This design was run with modified .lib files in place of the original ASAP7 PDK's. Gate delays, capacitances and power were changed (see the excerpt below), so these are not the results of the original ASAP7. The PDK's .lef, .gds and wire RC files are unchanged.

$ cat src/rtl/mult_unit_if.sv
// Request/response bundle between the execution stage and the HI/LO multiplier.
interface mult_unit_if #(
  parameter int DATA_W = 32
);
  logic              mult_start;
  logic [DATA_W-1:0] mult_opr1;
  logic [DATA_W-1:0] mult_opr2;
  logic              mult_unsigned;
  logic              hi_we;
  logic              lo_we;
  logic [DATA_W-1:0] hi_wdata;
  logic [DATA_W-1:0] lo_wdata;
  logic [DATA_W-1:0] hi;
  logic [DATA_W-1:0] lo;
  logic              busy;
  logic              done;

  modport master (
    output mult_start, mult_opr1, mult_opr2, mult_unsigned,
    output hi_we, lo_we, hi_wdata, lo_wdata,
    input  hi, lo, busy, done
  );

  modport slave (
    input  mult_start, mult_opr1, mult_opr2, mult_unsigned,
    input  hi_we, lo_we, hi_wdata, lo_wdata,
    output hi, lo, busy, done
  );
endinterface

$ cat src/rtl/mult_unit.sv
// Iterative radix-2 shift-add multiplier for MULT/MULTU owning the HI/LO registers.
// Signed operands are multiplied as magnitudes and the product sign is applied at the end.
module mult_unit #(
  parameter int DATA_W = 32
) (
  input  logic     clk,
  input  logic     rst_n,
  mult_unit_if.slave bus
);
  localparam int CNT_W  = $clog2(DATA_W) + 1;
  localparam int PROD_W = 2 * DATA_W;

  typedef enum logic [1:0] {
    IDLE = 2'd0,
    RUN  = 2'd1,
    FIX  = 2'd2
  } state_t;

  state_t              state_q, state_d;
  logic [CNT_W-1:0]    cnt_q;
  logic [PROD_W-1:0]   acc_q;
  logic [DATA_W-1:0]   hi_q, lo_q;
  logic                done_q;

  logic [DATA_W-1:0]   mcand_q, mplier_q;
  logic                uns_q, sign_q;

  logic                accept, step, fix, last_step;
  logic [PROD_W-1:0]   addend;
  logic [PROD_W-1:0]   product;

  // Magnitude of a two's complement value; the most negative value maps to itself as unsigned.
  function automatic logic [DATA_W-1:0] magnitude(input logic signed [DATA_W-1:0] x);
    logic [DATA_W-1:0] u;
    u = x;
    return (x < 0) ? (~u + DATA_W'(1)) : u;
  endfunction

  function automatic logic [PROD_W-1:0] apply_sign(input logic [PROD_W-1:0] p, input logic neg);
    return neg ? (~p + PROD_W'(1)) : p;
  endfunction

  always_comb begin
    state_d   = state_q;
    accept    = 1'b0;
    step      = 1'b0;
    fix       = 1'b0;
    last_step = (cnt_q == CNT_W'(DATA_W - 1));
    unique case (state_q)
      IDLE: begin
        if (bus.mult_start) begin
          accept  = 1'b1;
          state_d = RUN;
        end
      end
      RUN: begin
        step = 1'b1;
        if (last_step) state_d = FIX;
      end
      FIX: begin
        fix     = 1'b1;
        state_d = IDLE;
      end
      default: state_d = IDLE;
    endcase
  end

  assign addend  = mplier_q[cnt_q[CNT_W-2:0]] ? ({{DATA_W{1'b0}}, mcand_q} << cnt_q) : '0;
  assign product = apply_sign(acc_q, sign_q & ~uns_q);

  // Control state, accumulator and architectural HI/LO
  always_ff @(posedge clk or negedge rst_n) begin
    if (!rst_n) begin
      state_q <= IDLE;
      cnt_q   <= '0;
      acc_q   <= '0;
      hi_q    <= '0;
      lo_q    <= '0;
      done_q  <= 1'b0;
    end else begin
      state_q <= state_d;
      done_q  <= fix;
      if (accept) begin
        cnt_q <= '0;
        acc_q <= '0;
      end else if (step) begin
        cnt_q <= cnt_q + CNT_W'(1);
        acc_q <= acc_q + addend;
      end
      // A finishing product takes priority over a coincident MTHI/MTLO.
      if (fix) begin
        {hi_q, lo_q} <= product;
      end else begin
        if (bus.hi_we) hi_q <= bus.hi_wdata;
        if (bus.lo_we) lo_q <= bus.lo_wdata;
      end
    end
  end

  // Operand capture at the accepting edge
  always_ff @(posedge clk) begin
    if (accept) begin
      uns_q    <= bus.mult_unsigned;
      sign_q   <= bus.mult_opr1[DATA_W-1] ^ bus.mult_opr2[DATA_W-1];
      mcand_q  <= bus.mult_unsigned ? bus.mult_opr1 : magnitude(bus.mult_opr1);
      mplier_q <= bus.mult_unsigned ? bus.mult_opr2 : magnitude(bus.mult_opr2);
    end
  end

  assign bus.hi   = hi_q;
  assign bus.lo   = lo_q;
  assign bus.busy = (state_q != IDLE);
  assign bus.done = done_q;
endmodule
$ cat src/flat_wrapper.sv
// flat-port wrapper written by rule: the top's interface ports become plain ports
module mult_unit_flat 
#(
  parameter int DATA_W = 32
)
  (clk, rst_n, bus_mult_start, bus_mult_opr1, bus_mult_opr2, bus_mult_unsigned, bus_hi_we, bus_lo_we, bus_hi_wdata, bus_lo_wdata, bus_hi, bus_lo, bus_busy, bus_done);
  mult_unit_if #(.DATA_W(DATA_W)) bus_i ();
  input  logic clk;
  input  logic rst_n;
  input wire logic [$bits(bus_i.mult_start)-1:0] bus_mult_start;
  input wire logic [$bits(bus_i.mult_opr1)-1:0] bus_mult_opr1;
  input wire logic [$bits(bus_i.mult_opr2)-1:0] bus_mult_opr2;
  input wire logic [$bits(bus_i.mult_unsigned)-1:0] bus_mult_unsigned;
  input wire logic [$bits(bus_i.hi_we)-1:0] bus_hi_we;
  input wire logic [$bits(bus_i.lo_we)-1:0] bus_lo_we;
  input wire logic [$bits(bus_i.hi_wdata)-1:0] bus_hi_wdata;
  input wire logic [$bits(bus_i.lo_wdata)-1:0] bus_lo_wdata;
  output wire logic [$bits(bus_i.hi)-1:0] bus_hi;
  output wire logic [$bits(bus_i.lo)-1:0] bus_lo;
  output wire logic [$bits(bus_i.busy)-1:0] bus_busy;
  output wire logic [$bits(bus_i.done)-1:0] bus_done;
  assign bus_i.mult_start = bus_mult_start;
  assign bus_i.mult_opr1 = bus_mult_opr1;
  assign bus_i.mult_opr2 = bus_mult_opr2;
  assign bus_i.mult_unsigned = bus_mult_unsigned;
  assign bus_i.hi_we = bus_hi_we;
  assign bus_i.lo_we = bus_lo_we;
  assign bus_i.hi_wdata = bus_hi_wdata;
  assign bus_i.lo_wdata = bus_lo_wdata;
  assign bus_hi = bus_i.hi;
  assign bus_lo = bus_i.lo;
  assign bus_busy = bus_i.busy;
  assign bus_done = bus_i.done;
  mult_unit #(.DATA_W(DATA_W)) u_core (.clk(clk), .rst_n(rst_n), .bus(bus_i));
endmodule
$ cat config.mk
export PLATFORM = asap7
export DESIGN_NAME = mult_unit_flat
export DESIGN_NICKNAME = d
export VERILOG_FILES = /design/src/rtl/mult_unit_if.sv /design/src/rtl/mult_unit.sv /design/src/flat_wrapper.sv
export SDC_FILE = /design/constraint.sdc
export NUM_CORES = 1
export LEC_CHECK = 0
export BUFFER_PORTS_ARGS = -buffer_cell BUFx4_ASAP7_75t_R
export CAP_MARGIN = 20
export CORE_MARGIN = 1
export CORE_UTILIZATION = 67
export CORNER = TC
export DETAILED_ROUTE_END_ITERATION = 12
export HOLD_SLACK_MARGIN = 6.0
export PLACE_DENSITY = 0.95
export SYNTH_ARGS = -nofsm -noshare
export SYNTH_HDL_FRONTEND = slang
export SYNTH_SLANG_ARGS = --single-unit
export TC_NLDM_LIB_FILES = /design/modified/asap7sc7p5t_AO_RVT_TT_nldm_211120.lib /design/modified/asap7sc7p5t_INVBUF_RVT_TT_nldm_220122.lib /design/modified/asap7sc7p5t_OA_RVT_TT_nldm_211120.lib /design/modified/asap7sc7p5t_SIMPLE_RVT_TT_nldm_211120.lib /design/modified/asap7sc7p5t_SEQ_RVT_TT_nldm_220123.lib
$ cat constraint.sdc
# times in ps, capacitances in fF
create_clock -name clk -period 1230 [get_ports clk]
set_clock_uncertainty 10 [all_clocks]
set_input_delay 61.5 -clock clk [delete_from_list [all_inputs] [get_ports clk]]
set_output_delay 61.5 -clock clk [all_outputs]
set_load 1 [all_outputs]
$ cat asap7_excerpts/config.mk
# Excerpt of asap7/config.mk
# A value set with ?= is a default, which the design's own settings replace.
export DONT_USE_CELLS          = *x1p*_ASAP7* *xp*_ASAP7*
export DONT_USE_CELLS          += SDF* ICG*
export IO_PLACER_H             ?= M4
export IO_PLACER_V             ?= M5
export PLACE_DENSITY ?= 0.60
export MIN_ROUTING_LAYER       ?= M2
export MIN_CLK_ROUTING_LAYER   ?= M4
export MAX_ROUTING_LAYER       ?= M7
$ cat asap7_excerpts/tech.lef
# Excerpt of asap7/lef/asap7_tech_1x_201209.lef
LAYER M2
  TYPE ROUTING ;
  DIRECTION HORIZONTAL ;
  WIDTH 0.018 ;
  PITCH 0.045 0.036 ;
END M2
LAYER M3
  TYPE ROUTING ;
  DIRECTION VERTICAL ;
  PITCH 0.036 ;
  WIDTH 0.018 ;
END M3
LAYER M4
  TYPE ROUTING ;
  DIRECTION HORIZONTAL ;
  PITCH 0.048 ;
  WIDTH 0.024 ;
END M4
LAYER M5
  TYPE ROUTING ;
  DIRECTION VERTICAL ;
  PITCH 0.048 ;
  WIDTH 0.024 ;
END M5
LAYER M6
  TYPE ROUTING ;
  DIRECTION HORIZONTAL ;
  PITCH 0.064 ;
  WIDTH 0.032 ;
END M6
LAYER M7
  TYPE ROUTING ;
  DIRECTION VERTICAL ;
  PITCH 0.064 ;
  WIDTH 0.032 ;
  TYPE ROUTING ;
  DIRECTION VERTICAL ;
END M7
# Excerpt of asap7/lef/asap7sc7p5t_28_R_1x_220121a.lef
SITE asap7sc7p5t
  CLASS CORE ;
  SIZE 0.054 BY 0.270 ;
END asap7sc7p5t
$ cat asap7_excerpts/setRC.tcl
# Excerpt of asap7/setRC.tcl
# kohm/um and fF/um, for estimates until the routed wires are extracted.
set_layer_rc -layer M2 -resistance 4.62311E-02 -capacitance 1.84542E-01
set_layer_rc -layer M3 -resistance 3.63251E-02 -capacitance 1.53955E-01
set_layer_rc -layer M4 -resistance 2.03083E-02 -capacitance 1.89434E-01
set_layer_rc -layer M5 -resistance 1.93005E-02 -capacitance 1.71593E-01
set_layer_rc -layer M6 -resistance 1.18619E-02 -capacitance 1.76146E-01
set_layer_rc -layer M7 -resistance 1.25311E-02 -capacitance 1.47030E-01
set_wire_rc -signal -resistance 3.23151E-02 -capacitance 1.73323E-01
set_wire_rc -clock -resistance 5.13971E-02 -capacitance 1.44549E-01
$ cat asap7_excerpts/modified/cells.lib
/* modified .lib (not the original values) */
/* An excerpt, not the whole library; the values are the modified ones that the flow read. Cells:
   for some kinds of gate, the type with the most total area after synthesis of the first run. Some
   cells of the worst setup path after layout of the first run are included. Some of that path's
   arcs have their delay table, with only the index points near the path's slews and loads. Where
   several tables fit an arc's edges, the slowest sets its delay; tables that set no delay on this
   path are left out. Further tables are examples, with their first few index points only. Units and
   nominal conditions, the same in each file, are given once. Everything else is left out. */
/* /design/modified/asap7sc7p5t_AO_RVT_TT_nldm_211120.lib (modified) */
library (asap7sc7p5t_AO_RVT_TT_nldm_211120) {
  delay_model : table_lookup;
  capacitive_load_unit (1,ff);
  leakage_power_unit : "1pW";
  time_unit : "1ps";
  voltage_unit : "1V";
  nom_voltage : 0.7;
  lu_table_template (delay_template_7x7_x1) {
    variable_1 : input_net_transition;
    variable_2 : total_output_net_capacitance;
  }
  cell (AO21x1_ASAP7_75t_R) {
    area : 0.08748;
    leakage_power () {
      value : 121.333;
    }
    pin (Y) {
      direction : output;
      function : "(A1 * A2) + (B)";
      max_capacitance : 46.08;
    }
    pin (A1) {
      direction : input;
      capacitance : 0.550465;
    }
    pin (A2) {
      direction : input;
      capacitance : 0.56432;
    }
    pin (B) {
      direction : input;
      capacitance : 0.56503;
    }
  }
  cell (AOI22x1_ASAP7_75t_R) {
    area : 0.1458;
    pin (Y) {
      direction : output;
      function : "(!A1 * !B1) + (!A1 * !B2) + (!A2 * !B1) + (!A2 * !B2)";
      max_capacitance : 46.08;
      timing () {
        related_pin : "A1";
        timing_sense : negative_unate;
        timing_type : combinational;
        when : "(A2 * !B1 * B2)";
        cell_rise (delay_template_7x7_x1) {
          index_1 ("10, 20");
          index_2 ("0.72, 1.44");
          values ( \
            "8.21493, 9.93049", \
            "10.2282, 11.956" \
          );
        }
      }
    }
    pin (A1) {
      direction : input;
      capacitance : 1.06054;
    }
    pin (A2) {
      direction : input;
      capacitance : 1.19342;
    }
    pin (B1) {
      direction : input;
      capacitance : 0.96768;
    }
    pin (B2) {
      direction : input;
      capacitance : 1.11014;
    }
  }
}
/* /design/modified/asap7sc7p5t_INVBUF_RVT_TT_nldm_220122.lib (modified) */
library (asap7sc7p5t_INVBUF_RVT_TT_nldm_211120) {
  lu_table_template (delay_template_7x7_x1) {
    variable_1 : input_net_transition;
    variable_2 : total_output_net_capacitance;
  }
  cell (BUFx16f_ASAP7_75t_R) {
    area : 0.32076;
    pin (Y) {
      direction : output;
      function : "A";
      max_capacitance : 737.28;
      timing () {
        related_pin : "A";
        timing_sense : positive_unate;
        timing_type : combinational;
        cell_fall (delay_template_7x7_x1) {
          index_1 ("40, 80, 160");
          index_2 ("23.04, 46.08, 92.16");
          values ( \
            "25.0195, 29.0996, 36.48", \
            "31.7971, 36.0156, 43.5074", \
            "41.1756, 45.7358, 53.3585" \
          );
        }
      }
    }
    pin (A) {
      direction : input;
      capacitance : 1.92033;
    }
  }
  cell (BUFx2_ASAP7_75t_R) {
    area : 0.0729;
    leakage_power () {
      value : 204.639;
    }
    pin (Y) {
      direction : output;
      function : "A";
      max_capacitance : 92.16;
    }
    pin (A) {
      direction : input;
      capacitance : 0.438109;
    }
  }
  cell (INVx1_ASAP7_75t_R) {
    area : 0.04374;
    leakage_power () {
      value : 46.0429;
    }
    pin (Y) {
      direction : output;
      function : "!A";
      max_capacitance : 46.08;
      timing () {
        related_pin : "A";
        timing_sense : negative_unate;
        timing_type : combinational;
        cell_fall (delay_template_7x7_x1) {
          index_1 ("160, 320");
          index_2 ("11.52, 23.04, 46.08");
          values ( \
            "87.5227, 127.766, 198.461", \
            "118.444, 173.307, 254.312" \
          );
        }
      }
    }
    pin (A) {
      direction : input;
      capacitance : 0.564134;
    }
  }
}
/* /design/modified/asap7sc7p5t_OA_RVT_TT_nldm_211120.lib (modified) */
library (asap7sc7p5t_OA_RVT_TT_nldm_211120) {
  lu_table_template (delay_template_7x7_x1) {
    variable_1 : input_net_transition;
    variable_2 : total_output_net_capacitance;
  }
  cell (OA21x2_ASAP7_75t_R) {
    area : 0.10206;
    leakage_power () {
      value : 152.927;
    }
    pin (Y) {
      direction : output;
      function : "(A1 * B) + (A2 * B)";
      max_capacitance : 92.16;
      timing () {
        related_pin : "A1";
        timing_sense : positive_unate;
        timing_type : combinational;
        cell_rise (delay_template_7x7_x1) {
          index_1 ("5, 10, 20");
          index_2 ("1.44, 2.88, 5.76");
          values ( \
            "12.4106, 14.5805, 18.3467", \
            "13.3054, 15.4739, 19.2354", \
            "15.2532, 17.3887, 21.1568" \
          );
        }
      }
    }
    pin (A1) {
      direction : input;
      capacitance : 0.499216;
    }
    pin (A2) {
      direction : input;
      capacitance : 0.526402;
    }
    pin (B) {
      direction : input;
      capacitance : 0.515389;
    }
  }
}
/* /design/modified/asap7sc7p5t_SIMPLE_RVT_TT_nldm_211120.lib (modified) */
library (asap7sc7p5t_SIMPLE_RVT_TT_nldm_211120) {
  lu_table_template (delay_template_7x7_x1) {
    variable_1 : input_net_transition;
    variable_2 : total_output_net_capacitance;
  }
  power_lut_template (power_template_7x7_x1) {
    variable_1 : input_transition_time;
    variable_2 : total_output_net_capacitance;
  }
  cell (AND3x1_ASAP7_75t_R) {
    area : 0.08748;
    leakage_power () {
      value : 75.57;
    }
    pin (Y) {
      direction : output;
      function : "(A * B * C)";
      max_capacitance : 46.08;
      timing () {
        related_pin : "C";
        timing_sense : positive_unate;
        timing_type : combinational;
        cell_fall (delay_template_7x7_x1) {
          index_1 ("20, 40");
          index_2 ("0.72, 1.44, 2.88, 5.76");
          values ( \
            "17.0084, 19.2358, 23.3354, 31.2047", \
            "21.5614, 23.8831, 28.0873, 35.9823" \
          );
        }
      }
    }
    pin (A) {
      direction : input;
      capacitance : 0.607448;
    }
    pin (B) {
      direction : input;
      capacitance : 0.569605;
    }
    pin (C) {
      direction : input;
      capacitance : 0.568859;
    }
  }
  cell (MAJx2_ASAP7_75t_R) {
    area : 0.13122;
    leakage_power () {
      value : 157.313;
    }
    pin (Y) {
      direction : output;
      function : "(A * B) + (A * C) + (B * C)";
      max_capacitance : 92.16;
      timing () {
        related_pin : "A";
        timing_sense : positive_unate;
        timing_type : combinational;
        cell_rise (delay_template_7x7_x1) {
          index_1 ("5, 10, 20");
          index_2 ("1.44, 2.88, 5.76");
          values ( \
            "18.7536, 22.0814, 27.7316", \
            "20.0302, 23.3513, 29.0013", \
            "22.8295, 26.1376, 31.787" \
          );
        }
      }
    }
    pin (A) {
      direction : input;
      capacitance : 0.430285;
    }
    pin (B) {
      direction : input;
      capacitance : 0.811951;
    }
    pin (C) {
      direction : input;
      capacitance : 0.690487;
    }
  }
  cell (NAND2x1_ASAP7_75t_R) {
    area : 0.08748;
    leakage_power () {
      value : 84.849;
    }
    pin (Y) {
      direction : output;
      function : "(!A) + (!B)";
      max_capacitance : 46.08;
      timing () {
        related_pin : "A";
        timing_sense : negative_unate;
        timing_type : combinational;
        cell_rise (delay_template_7x7_x1) {
          index_1 ("5, 10, 20");
          index_2 ("0.72, 1.44");
          values ( \
            "5.81118, 7.47113", \
            "6.7718, 8.48624", \
            "8.82039, 10.5025" \
          );
        }
      }
      internal_power () {
        related_pin : "B";
        rise_power (power_template_7x7_x1) {
          index_1 ("5, 10");
          index_2 ("0.72, 1.44, 2.88");
          values ( \
            "0.135726, 0.141126, 0.145499", \
            "0.130387, 0.134617, 0.13951" \
          );
        }
      }
    }
    pin (A) {
      direction : input;
      capacitance : 0.881263;
    }
    pin (B) {
      direction : input;
      capacitance : 0.881395;
    }
  }
  cell (NOR2x1_ASAP7_75t_R) {
    area : 0.08748;
    pin (Y) {
      direction : output;
      function : "(!A * !B)";
      max_capacitance : 46.08;
      timing () {
        related_pin : "A";
        timing_sense : negative_unate;
        timing_type : combinational;
        cell_fall (delay_template_7x7_x1) {
          index_1 ("20, 40, 80");
          index_2 ("1.44, 2.88, 5.76, 11.52");
          values ( \
            "11.006, 14.2691, 20.5446, 33.0573", \
            "14.7332, 18.8036, 25.3157, 38.0433", \
            "19.7037, 25.3249, 34.0581, 47.7628" \
          );
        }
      }
    }
    pin (A) {
      direction : input;
      capacitance : 0.720979;
    }
    pin (B) {
      direction : input;
      capacitance : 0.73237;
    }
  }
  cell (NOR3x1_ASAP7_75t_R) {
    area : 0.16038;
    leakage_power () {
      value : 86.1911;
    }
    pin (Y) {
      direction : output;
      function : "(!A * !B * !C)";
      max_capacitance : 46.08;
    }
    pin (A) {
      direction : input;
      capacitance : 0.947405;
    }
    pin (B) {
      direction : input;
      capacitance : 0.920311;
    }
    pin (C) {
      direction : input;
      capacitance : 0.889344;
    }
  }
  cell (OR3x1_ASAP7_75t_R) {
    area : 0.08748;
    leakage_power () {
      value : 74.0899;
    }
    pin (Y) {
      direction : output;
      function : "(A) + (B) + (C)";
      max_capacitance : 46.08;
      timing () {
        related_pin : "C";
        timing_sense : positive_unate;
        timing_type : combinational;
        cell_fall (delay_template_7x7_x1) {
          index_1 ("10, 20");
          index_2 ("0.72, 1.44");
          values ( \
            "22.387, 25.1565", \
            "23.9951, 26.7608" \
          );
        }
      }
    }
    pin (A) {
      direction : input;
      capacitance : 0.485037;
    }
    pin (B) {
      direction : input;
      capacitance : 0.453511;
    }
    pin (C) {
      direction : input;
      capacitance : 0.453745;
    }
  }
  cell (TIEHIx1_ASAP7_75t_R) {
    area : 0.04374;
    leakage_power () {
      value : 0.762845;
    }
    pin (H) {
      direction : output;
      function : "1";
    }
  }
  cell (XNOR2x2_ASAP7_75t_R) {
    area : 0.16038;
    leakage_power () {
      value : 288.575;
    }
    pin (Y) {
      direction : output;
      function : "(A * B) + (!A * !B)";
      max_capacitance : 92.16;
      timing () {
        related_pin : "B";
        timing_sense : negative_unate;
        timing_type : combinational;
        when : "!A";
        cell_rise (delay_template_7x7_x1) {
          index_1 ("20, 40");
          index_2 ("1.44, 2.88, 5.76, 11.52");
          values ( \
            "18.9789, 20.8959, 24.3813, 31.0815", \
            "21.848, 23.7633, 27.2472, 33.9461" \
          );
        }
      }
      internal_power () {
        related_pin : "B";
        when : "!A";
        rise_power (power_template_7x7_x1) {
          index_1 ("5, 10");
          index_2 ("1.44, 2.88, 5.76");
          values ( \
            "0.426031, 0.43285, 0.439551", \
            "0.422587, 0.429123, 0.435579" \
          );
        }
      }
    }
    pin (A) {
      direction : input;
      capacitance : 0.768397;
    }
    pin (B) {
      direction : input;
      capacitance : 0.742875;
    }
  }
}
/* /design/modified/asap7sc7p5t_SEQ_RVT_TT_nldm_220123.lib (modified) */
library (asap7sc7p5t_SEQ_RVT_TT_nldm_220123) {
  lu_table_template (delay_template_7x7) {
    variable_1 : input_net_transition;
    variable_2 : total_output_net_capacitance;
  }
  power_lut_template (passive_power_template_7x1) {
    variable_1 : input_transition_time;
  }
  cell (DFFASRHQNx1_ASAP7_75t_R) {
    area : 0.37908;
    leakage_power () {
      value : 308.754;
    }
    pin (QN) {
      direction : output;
      function : "IQN";
      max_capacitance : 46.08;
      timing () {
        related_pin : "CLK";
        timing_sense : non_unate;
        timing_type : rising_edge;
        cell_rise (delay_template_7x7) {
          index_1 ("5, 10, 20, 40");
          index_2 ("23.04, 46.08");
          values ( \
            "88.1407, 141.858", \
            "89.1608, 142.869", \
            "91.0624, 144.951", \
            "94.4319, 148.141" \
          );
        }
      }
    }
    pin (CLK) {
      direction : input;
      capacitance : 0.374948;
      internal_power () {
        when : "(!D * !RESETN * !SETN * !QN)";
        rise_power (passive_power_template_7x1) {
          index_1 ("5, 10");
          values ( \
            "0.344448, 0.340699" \
          );
        }
      }
    }
    pin (D) {
      direction : input;
      capacitance : 0.45496;
    }
    pin (RESETN) {
      direction : input;
      capacitance : 0.59923;
    }
    pin (SETN) {
      direction : input;
      capacitance : 0.874355;
    }
    ff (IQN,IQNN) {
      clear : "!SETN";
      clocked_on : "CLK";
      next_state : "!D";
      preset : "!RESETN";
    }
  }
}
Results with the modified .lib:
## Word-level counts from Yosys, hierarchy flattened

Index checks and enable logic that the tools add are counted.

| storage, ports and cells | value |
|---|---|
| flip-flop bits (word level) | 203 |
| input bits | 134 |
| output and inout bits | 66 |
| word-level logic and storage cells | 59 |

| cells by class | value |
|---|---|
| add/subtract/negate cells | 5 |
| magnitude comparators | 3 |
| eq/ne operators | 5 |
| shift-type cells | 1 |
| mux-type cells | 23 |
| bitwise operators | 6 |
| reduce and logical (&&, ||, !) cells | 6 |

Operators by type and width:

| cell | number |
|---|---|
| $mux W32 | 8 |
| $mux W64 | 4 |
| $add A32 B1 Y32 const B | 2 |
| $add A64 B1 Y64 const B | 1 |
| $add A64 B64 Y64 | 1 |
| $lt A32 B1 Y1 const B | 2 |
| $not A32 Y32 | 2 |
| $not A64 Y64 | 1 |
| $shl A32 B6 Y64 | 1 |
| $mux W6 | 2 |
| $reduce_bool A2 Y1 | 4 |
| $add A6 B1 Y6 const B | 1 |
| $eq A6 B5 Y1 const B | 1 |
| $lt A5 B6 Y1 const B | 1 |
| $bmux W1 S5 | 1 |
| $mux W1 | 5 |
| $mux W2 | 2 |
| $pmux W2 S2 | 1 |
| $eq A2 B1 Y1 const B | 1 |
| $eq A2 B2 Y1 const B | 1 |
| $logic_not A2 Y1 | 1 |
| $ne A2 B1 Y1 const B | 1 |
| $ne A2 B2 Y1 const B | 1 |
| $reduce_and A2 Y1 | 1 |
| other kinds (3) | 3 |

## Logic depth before layout (Yosys ltp)

Gate-level depths: netlist of the first run.

| depth | value |
|---|---|
| depth in word-level cells | 6 |
| gate-level depth with buffers | 20 |
| gate-level depth less buffers | 14 |

## Worst setup path after synthesis of the first run

OpenSTA, ideal clock, no wires.

| timing | value |
|---|---|
| path type | input port to flip-flop |
| from | input port bus_mult_opr1[4] |
| to | register u_core.mcand_q[31] |
| setup time | 7.1 ps |
| data arrival time | 460.7 ps |
| data required time | 1,212.9 ps |
| slack | 752.1 ps |
| stages on the path | 14 |
| path buffers | 0 |
| path through | OR5x1 -> OR4x1 -> OR3x1 -> OR5x1 -> OR3x1 -> OR3x1 -> OR4x1 -> OR3x1 -> OR5x1 -> OR3x1 -> OR2x2 -> OAI21x1 -> AND3x1 -> AO21x1 |

| between the ends | value |
|---|---|
| cells in the longest elaborated chain, start to end | 4 |
| elaborated cells between the ends (all ways) | 5 |
| classes of those cells | 1 x add/sub; 1 x order compare; 2 x mux; 1 x bitwise |

Ends and longest elaborated chain:

| what | RTL line | text |
|---|---|---|
| from (decl) | flat_wrapper.sv:11 | `input wire logic [$bits(bus_i.mult_opr1)-1:0] bus_mult_opr1;` |
| $not A32 Y32 | mult_unit.sv:36 | `return (x < 0) ? (~u + DATA_W'(1)) : u;` |
| $add A32 B1 Y32 | mult_unit.sv:36 |  |
| $mux W32 (*) | mult_unit.sv:36 |  |
| $mux W32 (*) | mult_unit.sv:105 | `mcand_q <= bus.mult_unsigned ? bus.mult_opr1 : magnitude(bus.mult_opr1);` |
| to (signal assigned) | mult_unit.sv:105 |  |
| to (decl) | mult_unit.sv:25 | `logic [DATA_W-1:0] mcand_q, mplier_q;` |

Mark *: on every way between the ends. The rest lies on a longest branch, timed or not.
A chain may end at the register's enable or synchronous reset.

## Worst setup path after layout of the first run

| timing | value |
|---|---|
| from | register u_core.cnt_q[2] |
| to | register u_core.acc_q[42] |

| between the ends | value |
|---|---|
| cells in the longest elaborated chain, start to end | 6 |
| elaborated cells between the ends (all ways) | 7 |
| classes of those cells | 1 x add/sub; 1 x shift; 5 x mux |

Ends and longest elaborated chain:

| what | RTL line | text |
|---|---|---|
| from (decl) | mult_unit.sv:20 | `logic [CNT_W-1:0] cnt_q;` |
| from (signal assigned) | mult_unit.sv:87 | `cnt_q <= cnt_q + CNT_W'(1);` |
| $bmux W1 S5 | mult_unit.sv:68 | `assign addend = mplier_q[cnt_q[CNT_W-2:0]] ? ({{DATA_W{1'b0}}, mcand_q} << cnt_q) : '0;` |
| $mux W1 (implied by the code) | mult_unit.sv:68 |  |
| $mux W64 (*) | mult_unit.sv:68 |  |
| $add A64 B64 Y64 (*) | mult_unit.sv:88 | `acc_q <= acc_q + addend;` |
| $mux W64 (*) | mult_unit.sv:86 | `end else if (step) begin` |
| $mux W64 (*) | mult_unit.sv:83 | `if (accept) begin` |
| to (signal assigned) | mult_unit.sv:88 |  |
| to (decl) | mult_unit.sv:21 | `logic [PROD_W-1:0] acc_q;` |

Mark *: on every way between the ends. The rest lies on a longest branch, timed or not. The select of a mux whose other input is x is not followed.

## The excerpt's cells in the synthesized netlist of the first run

Cells by type:

| cell type | number | total area (µm²) |
|---|---|---|
| DFFASRHQNx1 | 137 | 51.934 |
| XNOR2x2 | 154 | 24.699 |
| NAND2x1 | 273 | 23.882 |
| OA21x2 | 226 | 23.066 |
| AO21x1 | 239 | 20.908 |
| BUFx2 | 242 | 17.642 |
| AND3x1 | 171 | 14.959 |
| OR3x1 | 123 | 10.760 |
| INVx1 | 200 | 8.748 |
| NOR3x1 | 35 | 5.613 |
| MAJx2 | 42 | 5.511 |
| NOR2x1 | 60 | 5.249 |
| AOI22x1 | 35 | 5.103 |
| TIEHIx1 | 1 | 0.044 |
| types not in the excerpt (27) | 1,208 | 159.199 |
| total | 3,146 | 377.316 |

## Slew, load and delay along the final worst setup path of the first run

With extracted wires. A load is pins plus wire; the timer also models wire resistance, so a delay can differ from the table's value at that load.

| launch | value |
|---|---|
| path type | flip-flop to flip-flop |
| launch clock arrival | 54.4 ps |

Arc by arc:

| cell type | arc | transitions | input wire delay (ps) | input slew (ps) | fanout | load capacitance (fF) | cell delay (ps) | arrival at the output (ps) |
|---|---|---|---|---|---|---|---|---|
| DFFASRHQNx1 | CLK->QN | rise->rise | 0.0 | 10.2 | 42 | 33.67 | 108.1 | 162.5 |
| INVx1 | A->Y | rise->fall | 3.9 | 193.1 | 32 | 25.19 | 140.8 | 307.2 |
| AND2x2 | B->Y | fall->fall | 1.3 | 199.1 | 2 | 1.95 | 48.5 | 357.0 |
| AOI221x1 | A1->Y | fall->rise | 0.1 | 14.8 | 8 | 6.24 | 29.5 | 386.6 |
| AOI221x1 | A2->Y | rise->fall | 0.4 | 56.6 | 11 | 9.03 | 44.3 | 431.3 |
| AO32x2 | B1->Y | fall->fall | 3.7 | 87.2 | 56 | 43.73 | 73.8 | 508.8 |
| BUFx16f | A->Y | fall->fall | 8.9 | 110.8 | 53 | 40.88 | 35.3 | 553.1 |
| AO32x1 | B2->Y | fall->fall | 4.1 | 26.5 | 7 | 6.19 | 33.4 | 590.6 |
| XNOR2x2 | B->Y | fall->rise | 1.4 | 31.7 | 6 | 4.69 | 24.5 | 616.5 |
| AND4x1 | A->Y | rise->rise | 0.6 | 16.2 | 6 | 4.89 | 40.3 | 657.4 |
| AND5x1 | B->Y | rise->rise | 0.4 | 43.0 | 2 | 2.51 | 43.2 | 701.0 |
| NOR2x1 | A->Y | rise->fall | 0.6 | 26.6 | 6 | 5.35 | 21.0 | 722.5 |
| AND3x1 | C->Y | fall->fall | 0.5 | 30.1 | 2 | 1.56 | 21.8 | 744.9 |
| OR3x1 | C->Y | fall->fall | 0.2 | 12.0 | 1 | 1.27 | 24.8 | 769.8 |
| AOI22x1 | A1->Y | fall->rise | 0.2 | 13.3 | 1 | 0.58 | 8.5 | 778.5 |

| at the end point | value |
|---|---|
| data arrival time | 778.5 ps |
| data required time | 1,262.2 ps |
| slack | 483.7 ps |

Results with the modified .lib:
==> impl_metrics.json, run 1 <==
{
  "mostFrequentLayoutCell": "NAND2x1",
  "tns_ps": 0,
  "hold_buffers": 0,
  "worstPathArrival_ps": 779,
  "timing.final.crit_share": 0.6068,
  "grt_pass1_wl_um": 15520,
  "cts.sinks": 203,
  "ys_seq_elements": 203,
  "die_area_sq_um": 662.0,
  "drtIter0Drc": 1444,
  "crit_required_ps": 1262,
  "dieHeight_um": 25.73,
  "wl_um": 10420,
  "ys_seq_area_frac": 0.1886,
  "rsz0062_at_grt": "no",
  "grt_pass1_vias": 28960,
  "netlist_instances": 3146,
  "overflow": 0,
  "maxCapViolCount": 0,
  "yosysWarningCount": 1,
  "netlist-cell-type-count": 41,
  "vias": 33680,
  "reg2reg_setup_slack_ps": 484,
  "post_drt_wl_per_cell_um": 3.021,
  "clk_path_buf_depth": 3,
  "reg2reg_from": "u_core.cnt_q[2]",
  "clk_pin_slew_ps": 10,
  "slew_headroom": 0.2554,
  "cts_resized": 0,
  "core_area_sq_um": 555.6,
  "fmax_mhz": 1340,
  "path_max_fanout": 56,
  "finalSetupViolCount": 0,
  "via_per_inst": 9.763,
  "dp_hpwl_um": 8268,
  "synth_flop_cell": "DFFASRHQNx1",
  "grt_start_max_net_pins": 103,
  "globalplace.congestion": 0.7287,
  "regArea_sq_um": 71.18,
  "antennaDiodeCount": 0,
  "final_cell_mix": "NAND2x1 (273), AO21x1 (239), OA21x2 (226)",
  "pin_count": 200,
  "outcome": "completed",
  "initial_core_util": 0.6791,
  "final_nets": 3402,
  "syn_avg_cell_area_sq_um": 0.1199,
  "drtAntennaViolNets": 0,
  "die_width_um": 25.73,
  "worstSetupPathType": "flip-flop to flip-flop",
  "drive_gt1_frac": 0.3785,
  "whs_ps": 10.72,
  "start_kind": "flip-flop",
  "endpoint_kind": "flip-flop",
  "root_buffer": "BUFx8",
  "final_core_util": 0.7158,
  "multi_input_comb_area_sq_um": 279.7,
  "maxSlewViolCount": 0,
  "clock_latency_ps": 56,
  "core.rowCount": 87,
  "cts_tree": "built",
  "layout_min_cycle_time_ps": 746.3,
  "dr.pass1.iters": 8,
  "rr_worst_depth": 14,
  "nFillCells": 2523,
  "htreeDepth": 1,
  "cts_buffers": 14,
  "grt_use_total": 0.1799,
  "netlist_area_sq_um": 377.3,
  "cts_setup_buffers": 0,
  "r2r_end": "u_core.acc_q[42]",
  "port_buffers": 199,
  "hold_viol": 0,
  "tightest_slew_ps": 238.3,
  "syn_to_final_growth_pct": 5.406,
  "drc": 0,
  "ys_async_sr_fraction": 0.6749,
  "worstHoldPathType": "input port to asynchronous set/reset pin"
}
-- cell type report --
class,instances,share of cell area
tap,174,0.01276
sequential,203,0.1790
inverter,200,0.02207
tie,137,0.01507
clock inverter,5,0.001063
clock buffer,19,0.01224
multi-input combinational,2500,0.7033
timing repair buffer,212,0.05451
-- kinds of logic after synthesis --
kind of cell	count (synthesis)	share of synthesized area
AO/OA/AOI/OAI	1212	0.3858
AND/OR/NAND/NOR	1054	0.2593
buffers and inverters	442	0.06994
flip-flops	203	0.1886
XOR/XNOR	192	0.08161
adder cells (fa/ha/maj)	42	0.01461
other	1	0.0001159
-- how the worst max path moves through the flow --
stage,startpoint,endpoint,slack (ps),cells past startpoint
global placement,u_core.cnt_q[2],u_core.acc_q[61],502,14
global route,u_core.cnt_q[2],u_core.acc_q[61],480,15
finish,u_core.cnt_q[2],u_core.acc_q[42],484,14
floorplan,bus_mult_opr1[4],u_core.mcand_q[31],752,14
detailed placement,u_core.cnt_q[2],u_core.acc_q[42],517,14
CTS,u_core.cnt_q[2],u_core.acc_q[61],511,15
-- routing by layer --
metal | routed length, um | GRT usage | vias up
M7 | 61 | 0.007548 | -
M1 | - | - | 11740
M2 | 2985 | 0.4005 | 17300
M4 | 1953 | 0.06647 | 595
M3 | 4769 | 0.3490 | 3959
M6 | 50 | 0.001500 | 24
M5 | 602 | 0.06089 | 67
-- worst max-delay path, stage by stage, from the launching register on --
cell and delay, ps:
DFFASRHQNx1 108, INVx1 141, AND2x2 48, AOI221x1 30
AOI221x1 44, AO32x2 74, BUFx16f 35, AO32x1 33
XNOR2x2 25, AND4x1 40, AND5x1 43, NOR2x1 21
AND3x1 22, OR3x1 25, AOI22x1 9
-- synthesized netlist by cell type (all sizes together) (16+ instances only) --
master | instances | area share
OA211 | 179 | 0.055
MAJ | 42 | 0.015
DFFASRHQN | 137 | 0.14
OR4 | 30 | 0.0081
AO21 | 239 | 0.055
OR2 | 95 | 0.022
OA21 | 226 | 0.061
OAI21 | 92 | 0.028
NOR2 | 60 | 0.014
OR3 | 123 | 0.029
AO31 | 24 | 0.015
XOR2 | 38 | 0.016
INV | 200 | 0.023
AOI211 | 25 | 0.012
AOI22 | 35 | 0.014
AO22 | 54 | 0.019
NAND2 | 273 | 0.063
DFFHQN | 66 | 0.051
AOI221 | 16 | 0.0087
AO32 | 48 | 0.015
AND4 | 67 | 0.018
AND3 | 171 | 0.040
NOR3 | 35 | 0.015
AOI21 | 123 | 0.038
XNOR2 | 154 | 0.065
OA33 | 30 | 0.012
AND2 | 159 | 0.037
BUF | 242 | 0.047
AO33 | 16 | 0.0062
AO221 | 60 | 0.023
-- registers in the layout, indices dropped and copies added, names as in the netlist --
| name | cells |
|---|---|
| u_core.mplier_q | 32 |
| u_core.uns_q | 1 |
| u_core.state_q | 2 |
| u_core.sign_q | 1 |
| u_core.bus.hi | 32 |
| u_core.cnt_q | 6 |
| u_core.mcand_q | 32 |
| u_core.bus.done | 1 |
| u_core.acc_q | 64 |
| u_core.bus.lo | 32 |
-- stage by stage --
| stage | cell area [sq um] | cells | setup WS (ps) |
|---|---|---|---|
| 4_1_cts | 397.7 | 3450 | 510.7 |
| 5_1_grt | 397.7 | 3450 | 480.5 |
| 3_3_place_gp | 392.1 | 3425 | 502.2 |
| 3_5_place_dp | 392.4 | 3426 | 516.5 |
| 6_report | 397.7 | 3450 | 483.7 |
| 2_1_floorplan | 383.3 | 3282 | 752.1 |
Power of run 1 is left out: the tool's default activity adds up to more than one toggle a clock period on the data nets, which glitch-free logic cannot reach.
==> run 2, diff against run 1 <==
--- a/config.mk
+++ b/config.mk
@@ -5,14 +5,15 @@
 export SDC_FILE = /design/constraint.sdc
 export NUM_CORES = 1
 export LEC_CHECK = 0
+export ABC_AREA = 1
 export BUFFER_PORTS_ARGS = -buffer_cell BUFx4_ASAP7_75t_R
 export CAP_MARGIN = 20
 export CORE_MARGIN = 1
-export CORE_UTILIZATION = 67
+export CORE_UTILIZATION = 63
 export CORNER = TC
 export DETAILED_ROUTE_END_ITERATION = 12
 export HOLD_SLACK_MARGIN = 6.0
-export PLACE_DENSITY = 0.95
+export PLACE_DENSITY = 0.93
 export SYNTH_ARGS = -nofsm -noshare
 export SYNTH_HDL_FRONTEND = slang
 export SYNTH_SLANG_ARGS = --single-unit
==> constraint.sdc (replaced) <==
# times in ps, capacitances in fF
create_clock -name clk -period 710 [get_ports clk]
set_clock_uncertainty 10 [all_clocks]
set_input_delay 35.5 -clock clk [delete_from_list [all_inputs] [get_ports clk]]
set_output_delay 35.5 -clock clk [all_outputs]
set_load 1 [all_outputs]
Results with the modified .lib:
==> impl_metrics.json, run 2 <==
{
  "layout_min_cycle_time_ps": 542.9,
  "core_area_sq_um": 674.6,
  "vias": 35380,
  "yosysMostFrequentCell": "NAND2x1",
  "die_area_sq_um": 787.4,
  "worstPathArrival_ps": 576,
  "path_max_fanout": 78,
  "intPower_mw": 2.192,
  "initial_core_util": 0.6342,
  "slew_headroom": 0.03852,
  "tightest_slew_ps": 307.7,
  "cts_tree": "built",
  "power_frac_seq": 0.177,
  "grt_pass1_wl_um": 17030,
  "tns_ps": 0,
  "cts.sinks": 203,
  "reg2reg_setup_slack_ps": 167,
  "mostFrequentLayoutCell": "NAND2x1",
  "maxSlewViolCount": 0,
  "violations": "hold timing",
  "final_cell_mix": "NAND2x1 (722), OAI21x1 (533), NOR2x1 (484)",
  "htreeDepth": 1,
  "whs_ps": -0.1107,
  "crit_path_start": "u_core.cnt_q[2]",
  "pin_count": 200,
  "yosysWarningCount": 1,
  "worstSetupPathType": "flip-flop to flip-flop",
  "clk_pin_slew_ps": 9,
  "wl_um": 11280,
  "yosys-top-cells-count": "NAND2x1 (722), OAI21x1 (533), NOR2x1 (484), AOI21x1 (402), INVx1 (383)",
  "grt_use_total": 0.1671,
  "syn_to_final_growth_pct": 8.280,
  "final_cell_count_no_fill": 4393,
  "netlist_area_sq_um": 427.9,
  "critPathMaxStageDelay_ps": 88,
  "syn_avg_cell_area_sq_um": 0.1120,
  "clk_path_buf_depth": 3,
  "p_clk_frac": 0.062,
  "cp_common_cell": "NAND2x1",
  "crit_required_ps": 743,
  "largest_register": "u_core.acc_q",
  "p_switching_mw": 2.849,
  "drtAntennaViolNets": 0,
  "drtIter0Drc": 830,
  "post_drt_wl_per_cell_um": 2.567,
  "place_inst": 4206,
  "drive_gt1_frac": 0.1838,
  "switching_share": 0.5651,
  "leakage_nw": 362.3,
  "globalplace.congestion": 0.6751,
  "via_per_inst": 8.053,
  "fmax_mhz": 1842,
  "dieHeight_um": 28.06,
  "core.rowCount": 96,
  "hold_viol": 1,
  "start_kind": "flip-flop",
  "grt_pass1_vias": 31580,
  "cts_buffers": 16,
  "nFillCells": 3124,
  "grt_start_max_net_pins": 103,
  "drc": 0,
  "antennaDiodeCount": 0,
  "combPwrFrac": 0.762,
  "ys_seq_elements": 203,
  "synth.top_cell.area_share": 0.1476,
  "multi_input_comb_area_sq_um": 319.1,
  "cts_setup_buffers": 0,
  "synth_flop_cell": "DFFASRHQNx1",
  "outcome": "complete, but fails checks",
  "port_buffers": 199,
  "maxCapViolCount": 0,
  "endpoint_kind": "flip-flop",
  "hold_buffers": 157,
  "ys_seq_area_frac": 0.1664,
  "cts_resized": 0,
  "overflow": 0,
  "netlist_instances": 3819,
  "r2r_end": "u_core.acc_q[41]",
  "rsz0062_at_grt": "no",
  "powerDensity_mw_per_mm2": 10880,
  "worstHoldPathType": "input port to asynchronous set/reset pin",
  "dp_hpwl_um": 8936,
  "root_buffer": "BUFx8",
  "dr.pass1.iters": 4,
  "largest_reg_flops": 64,
  "netlist-cell-type-count": 39,
  "power.total_mw": 5.041,
  "finalSetupViolCount": 0,
  "cp_cell_sequence": "BUFx6f > INVx3 > OAI21x1 > AOI21x1 > AOI21x1 > NAND2x1 > NAND2x2 > NAND2x1 > NAND2x1 > NOR2x1 > NOR2x1 > NOR2x1 > NAND2x1 > NOR2x1 > NAND2x1 > NOR2x1 > NAND2x1 > INVx1 > OAI21x1 > NAND2x1 > OAI21x1 > OAI21x1",
  "worst_ir_drop_vdd_mv": 5.773,
  "timing.final.crit_share": 0.7647,
  "die_width_um": 28.06,
  "synth_area_leaders": "NAND2x1 (15%), OAI21x1 (15%), DFFASRHQNx1 (12%), AOI21x1 (11%), NOR2x1 (9.9%)",
  "regArea_sq_um": 71.18,
  "ys_async_sr_fraction": 0.6749,
  "reg2reg_from": "u_core.cnt_q[2]",
  "yosysTopAreaCell": "NAND2x1",
  "cpMaxStageDelayCell": "INVx3",
  "rr_worst_depth": 22,
  "clock_latency_ps": 58,
  "final_nets": 4276
}
==> run 2: cell types whose count changed after synthesis, moves of 138 or more <==
cell     delta
AND3x1    -138
INVx1     +183
AND2x2    -139
AOI21x1   +279
NOR2x1    +424
OAI21x1   +441
OA21x2    -142
OA211x2   -179
NAND2x1   +449
==> run 2: critical path: cells and delay by family (launching register included) <==
kind / cells / cell delay (ps)
and+or+nand+nor: 13 / 233
buffers and inverters: 3 / 119
AOI/OAI and AO/OA: 6 / 58
DFF: 1 / 33
==> run 2: layer usage <==
layer	wire (um)	vias to the layer above	GRT usage
M1	-	13020	-
M2	3507	18910	0.3713
M3	5637	3152	0.3524
M4	1728	269	0.05337
M5	374	20	0.03357
M6	19	4	0.00007825
M7	8	-	0.001059
==> run 2: area by class of cell <==
cell class                      instances  share of cell area
Timing Repair Buffer                  385             0.07647
Tie cell                              137             0.01293
Multi-Input combinational cell       3000              0.6888
Inverter                              399             0.03839
Tap cell                              241             0.01517
Clock buffer                           22             0.01193
Sequential cell                       203              0.1536
Clock inverter                          6            0.002706
==> run 2: worst max-delay path by stage <==
stage	cells after the start	endpoint	slack, ps
final	22	u_core.acc_q[41]	167
after floorplan	21	u_core.acc_q[48]	418
after CTS	23	u_core.acc_q[41]	224
after detailed placement	21	u_core.acc_q[51]	228
after global placement	21	u_core.acc_q[31]	233
after global routing	23	u_core.acc_q[41]	194
==> run 2: power groups by stage <==
stage	clock network, mW	registers [mW]	logic, mW
after floorplan	0	0.763	3.50
after global placement	0	0.884	3.64
after detailed placement	0	0.887	3.71
after CTS	0.311	0.881	3.74
after global routing	0.320	0.895	3.94
final	0.311	0.891	3.84
==> run 2: logic make-up after synthesis <==
group / after synthesis / share of synthesized area
other cells: 1 / 0.0001022
buf+inv: 615 / 0.08774
simple gates: 1518 / 0.3396
compound gates: 1308 / 0.3409
xor+xnor: 174 / 0.06529
flops: 203 / 0.1664
==> run 2: stage by stage <==
stage          cell area [sq um]  setup WS, ps  utilization
4_1_cts                    463.2         223.5       0.6865
3_3_place_gp               444.0         233.3       0.6581
3_5_place_dp               444.9         228.5       0.6595
2_1_floorplan              433.8         417.9            -
6_report                   463.3         167.1       0.6867
5_1_grt                    463.3         194.5       0.6867
Power figures use the tool's default switching activity.
==> run 3, diff against run 2 <==
--- a/config.mk
+++ b/config.mk
@@ -5,7 +5,7 @@
 export SDC_FILE = /design/constraint.sdc
 export NUM_CORES = 1
 export LEC_CHECK = 0
-export ABC_AREA = 1
+export ABC_AREA = 0
 export BUFFER_PORTS_ARGS = -buffer_cell BUFx4_ASAP7_75t_R
 export CAP_MARGIN = 20
 export CORE_MARGIN = 1
==> constraint.sdc (replaced) <==
# times in ps, capacitances in fF
create_clock -name clk -period 540 [get_ports clk]
set_clock_uncertainty 10 [all_clocks]
set_input_delay 27 -clock clk [delete_from_list [all_inputs] [get_ports clk]]
set_output_delay 27 -clock clk [all_outputs]
set_load 1 [all_outputs]
Results with the modified .lib:
==> impl_metrics.json, run 3 (synthesized netlist as in run 1, its figures left out) <==
{
  "drtIter0Drc": 1403,
  "core.rowCount": 90,
  "htreeDepth": 1,
  "slew_headroom": 0.2290,
  "clk_pin_slew_ps": 11,
  "drc": 0,
  "grt_start_max_net_pins": 93,
  "cp_cell_sequence": "AND4x1 > AND3x1 > AND5x1 > AND4x1 > AND5x1 > AND2x2 > AND5x1 > AND3x1 > AND4x1 > AND3x1 > AND3x1 > OR2x2 > XNOR2x2 > AOI21x1",
  "dp_hpwl_um": 8128,
  "wirelength_m2_um": 3275,
  "largest_reg_flops": 64,
  "mostFrequentLayoutCell": "NAND2x1",
  "tightest_slew_ps": 246.7,
  "die_width_um": 26.47,
  "globalplace.congestion": 0.7281,
  "critPathMaxStageDelay_ps": 48,
  "wl_m3_um": 5406,
  "cts.sinks": 203,
  "maxSlewViolCount": 0,
  "initial_core_util": 0.6362,
  "clk_path_buf_depth": 3,
  "grt_pass1_wl_um": 16760,
  "dr.pass1.iters": 5,
  "cp_common_cell": "AND3x1",
  "start_kind": "flip-flop",
  "drtAntennaViolNets": 0,
  "rsz0062_at_grt": "no",
  "dieHeight_um": 26.47,
  "cpMaxStageDelayCell": "AND5x1",
  "post_drt_wl_per_cell_um": 3.046,
  "worstSetupPathType": "flip-flop to flip-flop",
  "timing.final.crit_share": 0.9150,
  "final_nets": 3702,
  "via_per_inst": 9.422,
  "vias": 35380,
  "cts_setup_buffers": 0,
  "maxCapViolCount": 0,
  "layout_min_cycle_time_ps": 494.1,
  "crit_required_ps": 574,
  "pin_count": 200,
  "overflow": 0,
  "grt_use_total": 0.1865,
  "clock_latency_ps": 57,
  "outcome": "completed",
  "finalSetupViolCount": 0,
  "port_buffers": 199,
  "tns_ps": 0,
  "worstPathArrival_ps": 528,
  "m4_length_um": 2172,
  "antennaDiodeCount": 0,
  "final_cell_mix": "NAND2x1 (273), BUFx2 (267), AO21x1 (239)",
  "cts_buffers": 15,
  "endpoint_kind": "flip-flop",
  "wl_um": 11440,
  "fmax_mhz": 2024,
  "syn_to_final_growth_pct": 11.61,
  "hold_viol": 0,
  "path_max_fanout": 7,
  "grt_pass1_vias": 30110,
  "drive_gt1_frac": 0.4305,
  "core_area_sq_um": 593.1,
  "root_buffer": "BUFx8",
  "worstHoldPathType": "input port to asynchronous set/reset pin",
  "cts_tree": "built",
  "largest_register": "u_core.acc_q",
  "die_area_sq_um": 700.8
}
-- run 3: cell types whose count changed in the layout (fill, tap and decap cells not counted), moves of 179 or more --
cell     previous run  this run
AOI21x1           402       123
INVx1             381       198
NAND2x1           722       273
NOR2x1            484        60
OA211x2             0       179
OAI21x1           533        92
-- run 3: metrics by stage --
step,instances,area [sq um],worst slack [ps],utilization,hold slack (ps)
2_1_floorplan,3282,383.3,75.97,-,4.514
3_3_place_gp,3464,395.7,63.56,0.6672,21.07
3_5_place_dp,3464,395.7,58.66,0.6672,22.23
4_1_cts,3755,421.1,57.21,0.7100,6.085
5_1_grt,3755,421.1,36.28,0.7100,6.634
6_report,3755,421.1,45.93,0.7100,4.490
-- run 3: worst paths after layout --
check                           cells past startpoint                  to  slack [ps]               start
worst min-delay path                                3    u_core.acc_q[61]           4               rst_n
min in group clk                                    4  u_core.mcand_q[20]           7   bus_mult_opr1[20]
worst max register to register                     14   u_core.bus.hi[31]          46     u_core.acc_q[2]
worst max-delay path                               14   u_core.bus.hi[31]          46     u_core.acc_q[2]
worst min register to register                      1  u_core.mplier_q[1]          23  u_core.mplier_q[1]
max in group asynchronous                           4   u_core.bus.lo[15]         421               rst_n
-- run 3: critical path, delay by kind of cell (launching register included) --
family                    cells  cell delay [ps]
and+or+nand+nor              12              396
DFF                           1               45
xor gates and xnor gates      1               21
AOI/OAI and AO/OA             1                6
-- run 3: layout make-up --
cell class	instances	area, sq um
well taps	180	5.249
fillers	2532	172.0
flip-flops and latches	203	71.18
inverters	200	8.777
repair buffers	511	44.29
multi-input cells	2500	279.7
tie cells	137	5.992
clock inverters	8	1.210
clock buffers	16	4.695
-- run 3: layer usage --
metal	vias up	GRT usage	part of all wire
M2	18310	0.4173	0.29
M1	12340	-	-
M4	464	0.06384	0.19
M3	4222	0.3763	0.47
M7	-	0.002628	0.0018
M6	8	0.0001775	0.0020
M5	30	0.05099	0.047
-- run 3: what timing repair did --
| action | in CTS | in global routing |
|---|---|---|
| hold buffers | 267 | 0 |
| gates resized for setup | 0 | 0 |
| hold endpoints to repair | 175 | 0 |
Power of run 3 is left out for the same reason.
